**src/rtl/pipe_pkg.sv**
```systemverilog
// Shared pipeline definitions: ALU op codes, multiplier FSM encoding, EX/MEM record and the ALU function.
package pipe_pkg;

    localparam logic [3:0] ALU_ADD  = 4'b0000;
    localparam logic [3:0] ALU_SUB  = 4'b0100;
    localparam logic [3:0] ALU_AND  = 4'b0001;
    localparam logic [3:0] ALU_OR   = 4'b0101;
    localparam logic [3:0] ALU_XOR  = 4'b0010;
    localparam logic [3:0] ALU_LUI  = 4'b0110;
    localparam logic [3:0] ALU_SLL  = 4'b0011;
    localparam logic [3:0] ALU_SRL  = 4'b0111;
    localparam logic [3:0] ALU_SRA  = 4'b1111;
    localparam logic [3:0] ALU_MULU = 4'b1011;

    localparam logic [4:0] REG_RA = 5'b11111;

    typedef enum logic [1:0] {
        MUL_IDLE = 2'b00,
        MUL_BUSY = 2'b01,
        MUL_DONE = 2'b10
    } mul_state_t;

    typedef struct packed {
        logic        wreg;
        logic        m2reg;
        logic        wmem;
        logic [31:0] alu;
        logic [31:0] b;
        logic [4:0]  rn;
    } exmem_t;

    // Bit 3 only matters for the shift group; MULU falls back to add when no multiplier is built.
    function automatic logic [31:0] alu_fn(input logic [3:0] op, input logic [31:0] a, input logic [31:0] b);
        logic [31:0] r;
        r = a + b;
        if (op != ALU_MULU) begin
            case (op[2:0])
                3'b000:  r = a + b;
                3'b100:  r = a - b;
                3'b001:  r = a & b;
                3'b101:  r = a | b;
                3'b010:  r = a ^ b;
                3'b110:  r = b << 16;
                3'b011:  r = b << a[4:0];
                3'b111:  r = op[3] ? 32'($signed(b) >>> a[4:0]) : (b >> a[4:0]);
                default: r = a + b;
            endcase
        end
        return r;
    endfunction

endpackage

```
**src/rtl/pipe_mul_iter.sv**
```systemverilog
// Radix-2 shift-add unsigned multiplier, low 32 bits of a*b; 34 cycles from start to product-valid (DONE).
// No backpressure: start is only sampled in IDLE and operands are latched then.
module pipe_mul_iter
    import pipe_pkg::*;
(
    input  logic        clock,
    input  logic        reset,
    input  logic        start,
    input  logic [31:0] a,
    input  logic [31:0] b,
    output logic        busy,
    output logic        done,
    output logic [31:0] product
);

    mul_state_t  state, state_nxt;
    logic [4:0]  cnt;
    logic [31:0] mcand, mplier, acc;

    always_ff @(posedge clock) begin
        if (reset) state <= MUL_IDLE;
        else       state <= state_nxt;
    end

    always_comb begin
        state_nxt = state;
        case (state)
            MUL_IDLE: if (start) state_nxt = MUL_BUSY;
            MUL_BUSY: if (cnt == 5'd31) state_nxt = MUL_DONE;
            MUL_DONE: state_nxt = MUL_IDLE;
            default:  state_nxt = MUL_IDLE;
        endcase
    end

    always_ff @(posedge clock) begin
        if (reset) begin
            cnt    <= '0;
            mcand  <= '0;
            mplier <= '0;
            acc    <= '0;
        end else if (state == MUL_IDLE && start) begin
            cnt    <= '0;
            mcand  <= a;
            mplier <= b;
            acc    <= '0;
        end else if (state == MUL_BUSY) begin
            acc    <= acc + (mplier[0] ? mcand : 32'd0);
            mcand  <= mcand << 1;
            mplier <= mplier >> 1;
            cnt    <= cnt + 5'd1;
        end
    end

    assign busy    = (state == MUL_BUSY);
    assign done    = (state == MUL_DONE);
    assign product = acc;

endmodule

```
**src/rtl/pipe_exe.sv**
```systemverilog
// EX stage plus EX/MEM register: single-cycle ALU/jal, optional iterative MULU under EXE_MUL_EN (34-cycle latency).
// stall holds upstream while a MULU is in flight; EX/MEM loads bubbles until the product is captured.
module pipe_exe
    import pipe_pkg::*;
(
    input  logic        clock,
    input  logic        reset,
    input  logic        ewreg,
    input  logic        em2reg,
    input  logic        ewmem,
    input  logic        ealuimm,
    input  logic        eshift,
    input  logic        ejal,
    input  logic [3:0]  ealuc,
    input  logic [4:0]  ern0,
    input  logic [31:0] ea,
    input  logic [31:0] eb,
    input  logic [31:0] eimm,
    input  logic [31:0] epc4,
    output logic        mwreg,
    output logic        mm2reg,
    output logic        mwmem,
    output logic [31:0] malu,
    output logic [31:0] mb,
    output logic [4:0]  mrn,
    output logic        stall
);

    logic [31:0] opa, opb, alu_res, exe_res;
    exmem_t      q, q_nxt;

    assign opa     = eshift  ? {27'b0, eimm[10:6]} : ea;
    assign opb     = ealuimm ? eimm : eb;
    assign alu_res = alu_fn(ealuc, opa, opb);

`ifdef EXE_MUL_EN
    logic        mul_op, mul_busy, mul_done;
    logic [31:0] product;

    assign mul_op = (ealuc == ALU_MULU) && !ejal;

    pipe_mul_iter u_mul (
        .clock   (clock),
        .reset   (reset),
        .start   (mul_op),
        .a       (opa),
        .b       (opb),
        .busy    (mul_busy),
        .done    (mul_done),
        .product (product)
    );

    // Stall from the IDLE cycle that accepts the MULU through the last BUSY step.
    assign stall   = !reset && ((mul_op && !mul_done) || mul_busy);
    assign exe_res = mul_op ? product : alu_res;
`else
    assign stall   = 1'b0;
    assign exe_res = alu_res;
`endif

    always_comb begin
        q_nxt = '0;
        if (!stall) begin
            q_nxt.wreg  = ewreg;
            q_nxt.m2reg = em2reg;
            q_nxt.wmem  = ewmem;
            q_nxt.b     = eb;
            q_nxt.alu   = ejal ? (epc4 + 32'd4) : exe_res;
            q_nxt.rn    = ejal ? (ern0 | REG_RA) : ern0;
        end
    end

    always_ff @(posedge clock) begin
        if (reset) q <= '0;
        else       q <= q_nxt;
    end

    assign mwreg  = q.wreg;
    assign mm2reg = q.m2reg;
    assign mwmem  = q.wmem;
    assign malu   = q.alu;
    assign mb     = q.b;
    assign mrn    = q.rn;

endmodule
```
**config.mk**
```make
export PLATFORM = ihp-sg13g2
export DESIGN_NAME = pipe_exe
export DESIGN_NICKNAME = d
export VERILOG_FILES = /design/src/rtl/pipe_pkg.sv /design/src/rtl/pipe_mul_iter.sv /design/src/rtl/pipe_exe.sv
export SDC_FILE = /design/constraint.sdc
export NUM_CORES = 1
export LEC_CHECK = 0
export BUFFER_PORTS_ARGS = -buffer_cell sg13g2_buf_2
export CORE_ASPECT_RATIO = 0.7
export CORE_MARGIN = 30
export CORE_UTILIZATION = 40
export DETAILED_ROUTE_END_ITERATION = 8
export PLACE_DENSITY = 0.59
export SLEW_MARGIN = 20
export SYNTH_ARGS = -nofsm -noshare
export SYNTH_HDL_FRONTEND = slang
export SYNTH_SLANG_ARGS = --single-unit
```
**constraint.sdc**
```tcl
create_clock -name clock -period 3.9 [get_ports clock]
set_input_delay 0.195 -clock clock [delete_from_list [all_inputs] [get_ports clock]]
set_output_delay 0.195 -clock clock [all_outputs]
set_load 0.005 [all_outputs]
```
==> reports/qor.yml, run 1 <==
status: "complete, but fails checks"
violations: "fanout limit"
final_layout_size_suffix_gt1_share_pct: 13.5
die_h_um: 253
seq_area_frac_synth_pct: 16.6
final_cells: 2053
ys_seq_elements: 72
final_area_mm2: 0.0236
holdCritPathClass: "input port to flop"
end_kind: "flop"
p_total_mw: 3.28
post_drt_via_cell_ratio: 6.66
timing.setup.critical_path_class: "input port to flop"
holdPathStages: 2
layout.cells.most_common_list: "216 x sg13g2_buf_2, 199 x sg13g2_a21oi_1, 192 x sg13g2_o21ai_1, 185 x sg13g2_nor2_1, 180 x sg13g2_nand2_1"
grtUsagemetal4_pct: 0.604
totalWireLength_um: 72500
ant_nets: 0
antennaDiodeCount: 0
worst_ep_required_time_ns: 4.07
worstHoldStart: "ewmem"
largest_family_of_logic_cells_by_synthesized_area: "compound AO/OA/AOI/OAI gates"
post-route-util_pct: 45.5
gpl.final_weighted_congestion: 0.636
timing.hold.worst_endpoint: "mwmem"
placement.io_buffers: 216
dp_cells: 2023
layout_worst_path_cycle_share_pct: 89.2
area_fraction_of_the_dominant_cell_type_after_synthesis_pct: 16.6
grt_antenna_before_repair: 0
power_per_cell_area_mw_per_mm2: 139
slowest_cell_on_the_critical_path: "sg13g2_o21ai_1"
grt_use_total_pct: 10.8
top_level_ports: 218
via_count: 13700
finalSetupViolations: 0
num_tap_cells: 0
netlist_top_cells_area: "sg13g2_dfrbpq_1 17%, sg13g2_mux2_1 11%, sg13g2_a21oi_1 8.5%"
drt_pass1_iterations: 5
complex_gate_fraction_of_the_synthesized_area_pct: 27.3
grt_busiest_layer: "Metal2"
max_cap_violations: 0
grt_setup_unrepaired: "false"
crit_chain: "buf_2 -> buf_8 -> buf_8 -> buf_1 -> buf_1 -> buf_1 -> buf_1 -> a21o_1 -> nor2b_1 -> o21ai_1 -> nand3_1 -> nor4_1 -> nor3_1 -> o21ai_1 -> o21ai_1 -> a22oi_1 -> a221oi_1 -> nor3_2 -> a21o_1 -> a22oi_1 -> or3_2 -> a21o_1 -> a221oi_1"
synth.yosys.warnings: 1
synth.lib_cells_used.distinct: 45
pin_count_of_the_biggest_net_entering_global_routing: 17
wire_length_of_the_first_global_routing_pass_um: 103000
design.die.area_mm2: 0.0846
cell_taking_the_most_area_after_synthesis: "sg13g2_dfrbpq_1"
first_global_vias: 13700
basic_gate_share_of_the_synthesized_area_counting_and_or_nand_and_nor_cells_pct: 25.9
overflow: 0
fin_worst_hold_slack_ns: 0.0416
resized_gates_after_cts: 0
worst-slew-pin-transition_ns: 0.681
synth_cells: 1773
postPlaceCellArea_mm2: 0.0228
cp.arrival_ns: 3.65
post_layout_worst_setup_margin_ns: 0.420
clk_root_buffer_cell: "sg13g2_buf_8"
h_tree_depth: 4
detail_route.drc_violations: 0
placeableCoreArea_mm2: 0.0519
report.final.slew_viol_count: 0
maximum_count_of_clock_buffers_along_a_single_path: 2
placementRows: 50
cp_common_cell: "sg13g2_buf_1"
timing.fmax_ghz: 0.287
cp_max_fo: 8
fin_tns_setup_ns: 0
drt-initial-drc-count: 1009
syn_to_final_growth_pct: 11.5
finalHoldViolCount: 0
post-dp-hpwl_um: 61900
fanout_violations: 1
dp_slack_ns: 0.170
timing.critical_path.slowest_cell_delay_ns: 0.22
cts_inserted_buffers: 17
grtUsagemetal2_pct: 21.9
post_synth_xor_area_fraction_pct: 7.06
vdd_drop_max_mv: 6.59
fp.dieW_um: 335
route.detailed.wl_per_inst_um: 35.3
clock_sinks: 72
final_common_cell: "sg13g2_buf_2"
final_net_count: 2192
use_metal3_pct: 19.9
start_util_pct: 40.8
tritoncts: "built"
finalWorstPathRequiredPeriod_ns: 3.48
critical_path_start_type: "input port"
syn_area_per_cell_um2: 11.9
static-leakage-power_nw: 1870
synthMuxAreaShare_pct: 11.8
max_slew_margin_pct: 72.8
worst_setup_hold_path_clk_slew_ns: 0.03
syn_area_mm2: 0.0212
==> power breakdown <==
part | switching, mW | total [mW] | internal (mW)
combinational | 0.791 | 1.29 | 0.494
sequential | 0.00755 | 1.06 | 1.05
clock | 0.312 | 0.935 | 0.621
total | 1.11 | 3.28 | 2.17
==> state kept, by name, indices dropped and copies added (netlist names) <==
register,cells
mwmem,1
mrn,5
mm2reg,1
malu,32
mb,32
mwreg,1
==> layer usage <==
layer	part of all wire [%]	wire (um)
Metal2	43	30900
Metal3	50	36100
Metal5	2.6	1870
Metal4	5.0	3590
==> worst max-delay path by stage <==
stage	startpoint	endpoint	slack, ns
after floorplan	epc4[2]	malu[31]	0.67
after global placement	ealuimm	malu[31]	0.28
after detailed placement	ealuimm	malu[31]	0.17
after CTS	ealuimm	malu[31]	0.49
after global routing	ealuimm	malu[30]	0.09
final	ealuimm	malu[31]	0.42
==> cells by family (layout without fill, tap and decap cells) <==
kind of cell	Yosys count	after routing
simple gates	656	656
compound gates	562	562
buf+inv	244	453
mux	134	134
xor+xnor	103	103
flops	72	72
other cells	2	73
==> Yosys cell counts, drive strengths merged <==
cell type / instances
buf: 211
a21oi: 209
o21ai: 192
nor2: 191
nand2: 184
mux2: 131
nor2b: 98
dfrbpq: 72
a221oi: 70
xnor2: 66
nor3: 52
a21o: 49
a22oi: 42
xor2: 37
inv: 33
and2: 32
nand3: 29
nand2b: 20
or2: 16
nor4: 12
nand4: 7
and3: 5
and4: 4
mux4: 3
or3: 3
nand3b: 2
or4: 1
tiehi: 1
tielo: 1
==> area by class of cell <==
class,count,area (um^2)
multi-input combinational,1455,15300
inverter,33,181
fill,3311,28300
clock inverter,8,43.5
sequential,72,3530
timing repair buffer,395,3340
tie,73,530
clock buffer,17,749
==> worst max-delay path, delay by kind of cell <==
kind | cells | cell delay, ns
simple gates | 6 | 0.89
buf+inv | 7 | 0.97
compound gates | 10 | 1.54
==> repair_timing <==
item | in CTS | in global routing
hold buffers | 5 | 0
hold endpoints to repair | 5 | 0
setup buffers | 0 | 0
(Power assumes the default switching activity.)
==> inputs of run 2 (changes only) <==
--- a/config.mk
+++ b/config.mk
@@ -12,2 +12,3 @@
 export DETAILED_ROUTE_END_ITERATION = 8
+export GPL_TIMING_DRIVEN = 0
 export PLACE_DENSITY = 0.59
--- a/constraint.sdc
+++ b/constraint.sdc
@@ -3,2 +3,2 @@
 set_output_delay 0.195 -clock clock [all_outputs]
-set_load 0.005 [all_outputs]
+set_load 0.01 [all_outputs]
==> run 2 against run 1 <==
Net effect:
- the flow still finishes with violations (fanout limit)
- worst hold slack improved by 0.00053 ns
- final cell count increased by 7.4%
- combinational power increased by 12%
- setup slack got worse by 0.37 ns
- clock power increased by 1%
- critical endpoint is now malu[2]
- flip-flop and latch count unchanged
- critical path depth unchanged
- final area increased by 7.7%
- wire length increased by 20%
- via count increased by 9.0%
==> reports/qor.yml, run 2 (synthesis gave the netlist of run 1 again) <==
layout.cells.most_common_list: "256 x sg13g2_buf_1, 235 x sg13g2_buf_2, 193 x sg13g2_a21oi_1, 192 x sg13g2_o21ai_1, 185 x sg13g2_nor2_1"
timing.hold.worst_endpoint: "mwreg"
via_count: 14900
first_global_vias: 14800
top_level_ports: 218
final_layout_size_suffix_gt1_share_pct: 15.8
detail_route.drc_violations: 0
syn_to_final_growth_pct: 20.1
antennaDiodeCount: 0
wire_length_of_the_first_global_routing_pass_um: 120000
overflow: 0
holdCritPathClass: "input port to flop"
multi_input_area_mm2: 0.0153
fin_worst_hold_slack_ns: 0.0421
placementRows: 50
clock_sinks: 72
grt_setup_unrepaired: "false"
ant_nets: 0
static-leakage-power_nw: 1770
clk_root_buffer_cell: "sg13g2_buf_8"
filler_cell_count: 3331
start_util_pct: 40.8
post_layout_worst_setup_margin_ns: 0.0502
register_area_mm2: 0.00353
fanout_violations: 1
final_cells: 2205
max_cap_violations: 0
fp.dieW_um: 335
h_tree_depth: 4
finalWorstPathRequiredPeriod_ns: 3.85
totalWireLength_um: 86800
worst-slew-pin-transition_ns: 0.543
worst_ep_required_time_ns: 4.07
finalSetupViolations: 0
critical_path_start_type: "input port"
finalHoldViolCount: 0
dp_cells: 2165
layout_worst_path_cycle_share_pct: 98.7
gpl.final_weighted_congestion: 0.650
vdd_drop_max_mv: 6.41
timing.fmax_ghz: 0.260
dp_slack_ns: -1.21
die_h_um: 253
route.detailed.wl_per_inst_um: 39.4
worst_setup_hold_path_clk_slew_ns: 0.03
drt_pass1_iterations: 5
placeableCoreArea_mm2: 0.0519
maximum_count_of_clock_buffers_along_a_single_path: 2
cp.arrival_ns: 4.02
p_total_mw: 3.46
postPlaceCellArea_mm2: 0.0244
cts_inserted_buffers: 17
placement.io_buffers: 200
holdPathStages: 2
final_area_mm2: 0.0254
post_drt_via_cell_ratio: 6.76
power_per_cell_area_mw_per_mm2: 136
max_slew_margin_pct: 78.3
final_common_cell: "sg13g2_buf_1"
tritoncts: "built"
end_kind: "flop"
design.die.area_mm2: 0.0846
num_tap_cells: 0
drt-initial-drc-count: 1295
status: "complete, but fails checks"
pin_count_of_the_biggest_net_entering_global_routing: 17
cp_max_fo: 8
post-dp-hpwl_um: 73900
violations: "fanout limit"
grt_use_total_pct: 13.0
report.final.slew_viol_count: 0
timing.setup.critical_path_class: "input port to flop"
final_net_count: 2344
worstHoldStart: "ewreg"
grt_antenna_before_repair: 0
run 2: cell types whose count changed in the layout (fill, tap and decap cells not counted), sizes merged:
cell and delta:
dlygate4sd3 +3, buf +149
run 2: timing repair:
action                                 CTS  global route
gates resized for setup                 12            12
setup endpoints to repair               32            24
pin swaps                                1             7
setup buffers                            1             6
endpoints found under the hold margin    8             0
hold buffers                             8             0
run 2: report_power, final:
group	total, mW	internal, mW	switching [mW]
Clock	0.944	0.621	0.322
Combinational	1.45	0.559	0.894
Sequential	1.06	1.05	0.00707
Total	3.46	2.23	1.22
run 2: worst max-delay path by stage:
| stage | startpoint | endpoint | slack [ns] | cells past startpoint |
|---|---|---|---|---|
| floorplan | epc4[2] | malu[31] | 0.67 | 27 |
| global placement | ealuimm | malu[13] | 0.37 | 19 |
| detailed placement | ealuimm | malu[13] | -1.21 | 26 |
| CTS | ealuimm | malu[30] | 0.05 | 26 |
| global route | ealuimm | malu[8] | 0.003 | 26 |
| finish | eshift | malu[2] | 0.05 | 23 |
run 2: cell type report:
cell class | instances | area share (%)
multi-input cells | 1455 | 60.1
tie cells | 73 | 2.08
repair buffers | 336 | 11.4
flip-flops and latches | 72 | 13.9
plain buffers | 211 | 8.66
inverters | 33 | 0.713
clock inverters | 8 | 0.171
clock buffers | 17 | 2.95
run 2: per-stage QoR:
step	setup TNS, ns	util [%]
finish	0	49.0
global route	0	49.0
CTS	0	48.9
detailed placement	-30.54	47.0
global placement	0	45.3
floorplan	0	-
run 2: per-layer routing:
| metal | track usage, % | wire (um) |
|---|---|---|
| Metal4 | 1.12 | 7000 |
| Metal2 | 25.9 | 34300 |
| Metal5 | 1.22 | 2700 |
| Metal3 | 23.7 | 42800 |
run 2: worst max-delay path: stages:
cell and delay (ns):
sg13g2_buf_8 0.07, sg13g2_buf_8 0.08, sg13g2_buf_1 0.18, sg13g2_buf_2 0.17, sg13g2_buf_1 0.20, sg13g2_buf_2 0.17
sg13g2_buf_2 0.20, sg13g2_and2_1 0.11, sg13g2_a21oi_1 0.07, sg13g2_buf_1 0.21, sg13g2_buf_1 0.17, sg13g2_buf_1 0.25
sg13g2_buf_1 0.20, sg13g2_buf_1 0.26, sg13g2_buf_1 0.19, sg13g2_buf_1 0.25, sg13g2_mux2_1 0.24, sg13g2_a21oi_1 0.19
sg13g2_nor2_1 0.08, sg13g2_a21oi_1 0.09, sg13g2_o21ai_1 0.09, sg13g2_a221oi_1 0.28, sg13g2_nor3_1 0.07
==> inputs of run 3 (changes only) <==
- ABC_AREA: not set -> 1
- PLACE_DENSITY: 0.59 -> 0.6
==> run 3 against run 2 <==
Net effect:
- the run still ends with fanout limit unresolved
- critical path type unchanged
- wire length fell by 14%
- critical endpoint is now malu[6]
- maximum frequency rose by 1.1%
- global-route usage fell by 0.68 points
- sequential power barely moved
- die area fell by 10%
==> reports/qor.yml, run 3 <==
worst_ep_required_time_ns: 4.08
first_global_vias: 13600
post-dp-hpwl_um: 63700
syn_area_mm2: 0.0185
syn_to_final_growth_pct: 24.4
finalSetupViolations: 0
layout.cells.most_common_list: "342 x sg13g2_nand2_1, 266 x sg13g2_buf_1, 218 x sg13g2_inv_1, 216 x sg13g2_buf_2, 189 x sg13g2_nor2_1"
routedLengthmetal2_um: 31200
holdCritPathClass: "input port to flop"
netlist_top_cells_area: "sg13g2_dfrbpq_1 19%, sg13g2_nand2_1 14%, sg13g2_o21ai_1 9.2%"
final_layout_size_suffix_gt1_share_pct: 15.9
clock_sinks: 72
cp.arrival_ns: 3.98
worst_setup_hold_path_clk_slew_ns: 0.03
cts_inserted_buffers: 17
critical_path_start_type: "input port"
detail_route.drc_violations: 0
timing.setup.critical_path_class: "input port to flop"
overflow: 0
max_cap_violations: 0
slowest_cell_on_the_critical_path: "sg13g2_o21ai_1"
wire_length_of_the_first_global_routing_pass_um: 103000
cell_taking_the_most_area_after_synthesis: "sg13g2_dfrbpq_1"
max_slew_margin_pct: 83.7
cp_common_cell: "sg13g2_buf_1"
drt-initial-drc-count: 1142
gpl.final_weighted_congestion: 0.634
cp_max_fo: 8
placementRows: 47
via_count: 14100
drt_pass1_iterations: 5
pin_count_of_the_biggest_net_entering_global_routing: 17
area_fraction_of_the_dominant_cell_type_after_synthesis_pct: 19.1
status: "complete, but fails checks"
vdd_drop_max_mv: 13.4
power_per_cell_area_mw_per_mm2: 135
report.final.slew_viol_count: 0
finalHoldViolCount: 0
wl_metal4_um: 4650
h_tree_depth: 4
placement.io_buffers: 209
ys.flop_type: "sg13g2_dfrbpq_1"
die_h_um: 240
synth.yosys.warnings: 1
ant_nets: 0
final_net_count: 2421
synth_cells: 1818
fin_worst_hold_slack_ns: 0.0411
finalWorstPathRequiredPeriod_ns: 3.81
synth.lib_cells_used.distinct: 35
clk_root_buffer_cell: "sg13g2_buf_8"
totalWireLength_um: 74900
tritoncts: "built"
maximum_count_of_clock_buffers_along_a_single_path: 2
yosys-top-cells-count: "346 x sg13g2_nand2_1, 212 x sg13g2_inv_1, 193 x sg13g2_nor2_1"
top_level_ports: 218
fin_tns_setup_ns: 0
final_common_cell: "sg13g2_nand2_1"
seq_area_frac_synth_pct: 19.1
syn_area_per_cell_um2: 10.2
start_util_pct: 40.6
layout_worst_path_cycle_share_pct: 97.6
num_tap_cells: 0
violations: "fanout limit"
design.die.area_mm2: 0.0761
grt_antenna_before_repair: 0
static-leakage-power_nw: 1480
post_drt_via_cell_ratio: 6.16
worst-slew-pin-transition_ns: 0.410
fp.dieW_um: 317
filler_cell_count: 3055
grt_use_total_pct: 12.3
end_kind: "flop"
ys_seq_elements: 72
timing.critical_path.slowest_cell_delay_ns: 0.18
route.detailed.wl_per_inst_um: 32.8
fanout_violations: 1
antennaDiodeCount: 0
timing.fmax_ghz: 0.263
metal3WireLength_um: 36400
synthMostInstantiatedCell: "sg13g2_nand2_1"
placeableCoreArea_mm2: 0.0456
==> run 3: report_power, final <==
| group | internal (mW) | switching (mW) | total [mW] |
|---|---|---|---|
| registers | 1.05 | 0.00718 | 1.06 |
| logic | 0.383 | 0.715 | 1.10 |
| clock network | 0.622 | 0.328 | 0.951 |
| total | 2.06 | 1.05 | 3.11 |
==> run 3: layout make-up <==
cell class	count	area, um^2	area share, %
clock inverter	8	43.5	0.189
multi-input combinational	1385	12600	54.6
inverter	220	1230	5.33
tie	73	530	2.30
timing repair buffer	368	3160	13.7
sequential	72	3530	15.3
clock buffer	17	749	3.26
buffer	139	1220	5.31
==> run 3: kinds of logic after synthesis <==
logic type / after synthesis / share of synthesized area (%)
buffers and inverters: 359 / 13.2
AOI/OAI and AO/OA: 419 / 22.9
muxes: 2 / 0.196
and+or+nand+nor: 925 / 41.6
xor gates and xnor gates: 39 / 3.06
other: 2 / 0.0785
DFF: 72 / 19.1
==> run 3: layer usage <==
metal | GRT usage, % | up-vias | share of wire [%]
Metal5 | 1.18 | - | 3.6
Metal1 | - | 6830 | -
Metal3 | 22.7 | 810 | 49
Metal4 | 0.702 | 145 | 6.2
Metal2 | 24.6 | 6283 | 42
==> run 3: final timing paths <==
path	depth (start not counted)	slack, ns	endpoint	start
worst max-delay path	46	0.09	malu[6]	eshift
worst min-delay path	3	0.04	mb[23]	eb[23]
==> run 3: repair_timing <==
item / 4_1_cts / 5_1_grt
endpoints found under the hold margin: 2 / 6
gates resized for setup: 4 / 20
hold buffers: 2 / 6
pin swaps: 0 / 17
setup buffers: 0 / 60
cloned: 0 / 0
setup endpoints to repair: 3 / 8
==> run 3: worst max-delay path, delay by kind of cell <==
family / cells / cell delay [ns]
AOI/OAI and AO/OA: 5 / 0.70
xor gates and xnor gates: 1 / 0.15
buffers and inverters: 36 / 2.63
and+or+nand+nor: 4 / 0.31
==> run 3: stage by stage <==
step / total power [mW] / setup slack (ns) / utilization [%] / cells / area, um^2
3_5_place_dp: 2.08 / -0.417 / 47.3 / 2189 / 21600
4_1_cts: 3.05 / 0.0436 / 49.1 / 2216 / 22400
6_report: 3.11 / 0.0928 / 50.5 / 2282 / 23000
3_3_place_gp: 2.03 / -0.00699 / 45.8 / 2098 / 20900
2_1_floorplan: 1.70 / 0.593 / - / 1889 / 19000
5_1_grt: 3.24 / -0.0809 / 50.5 / 2282 / 23000
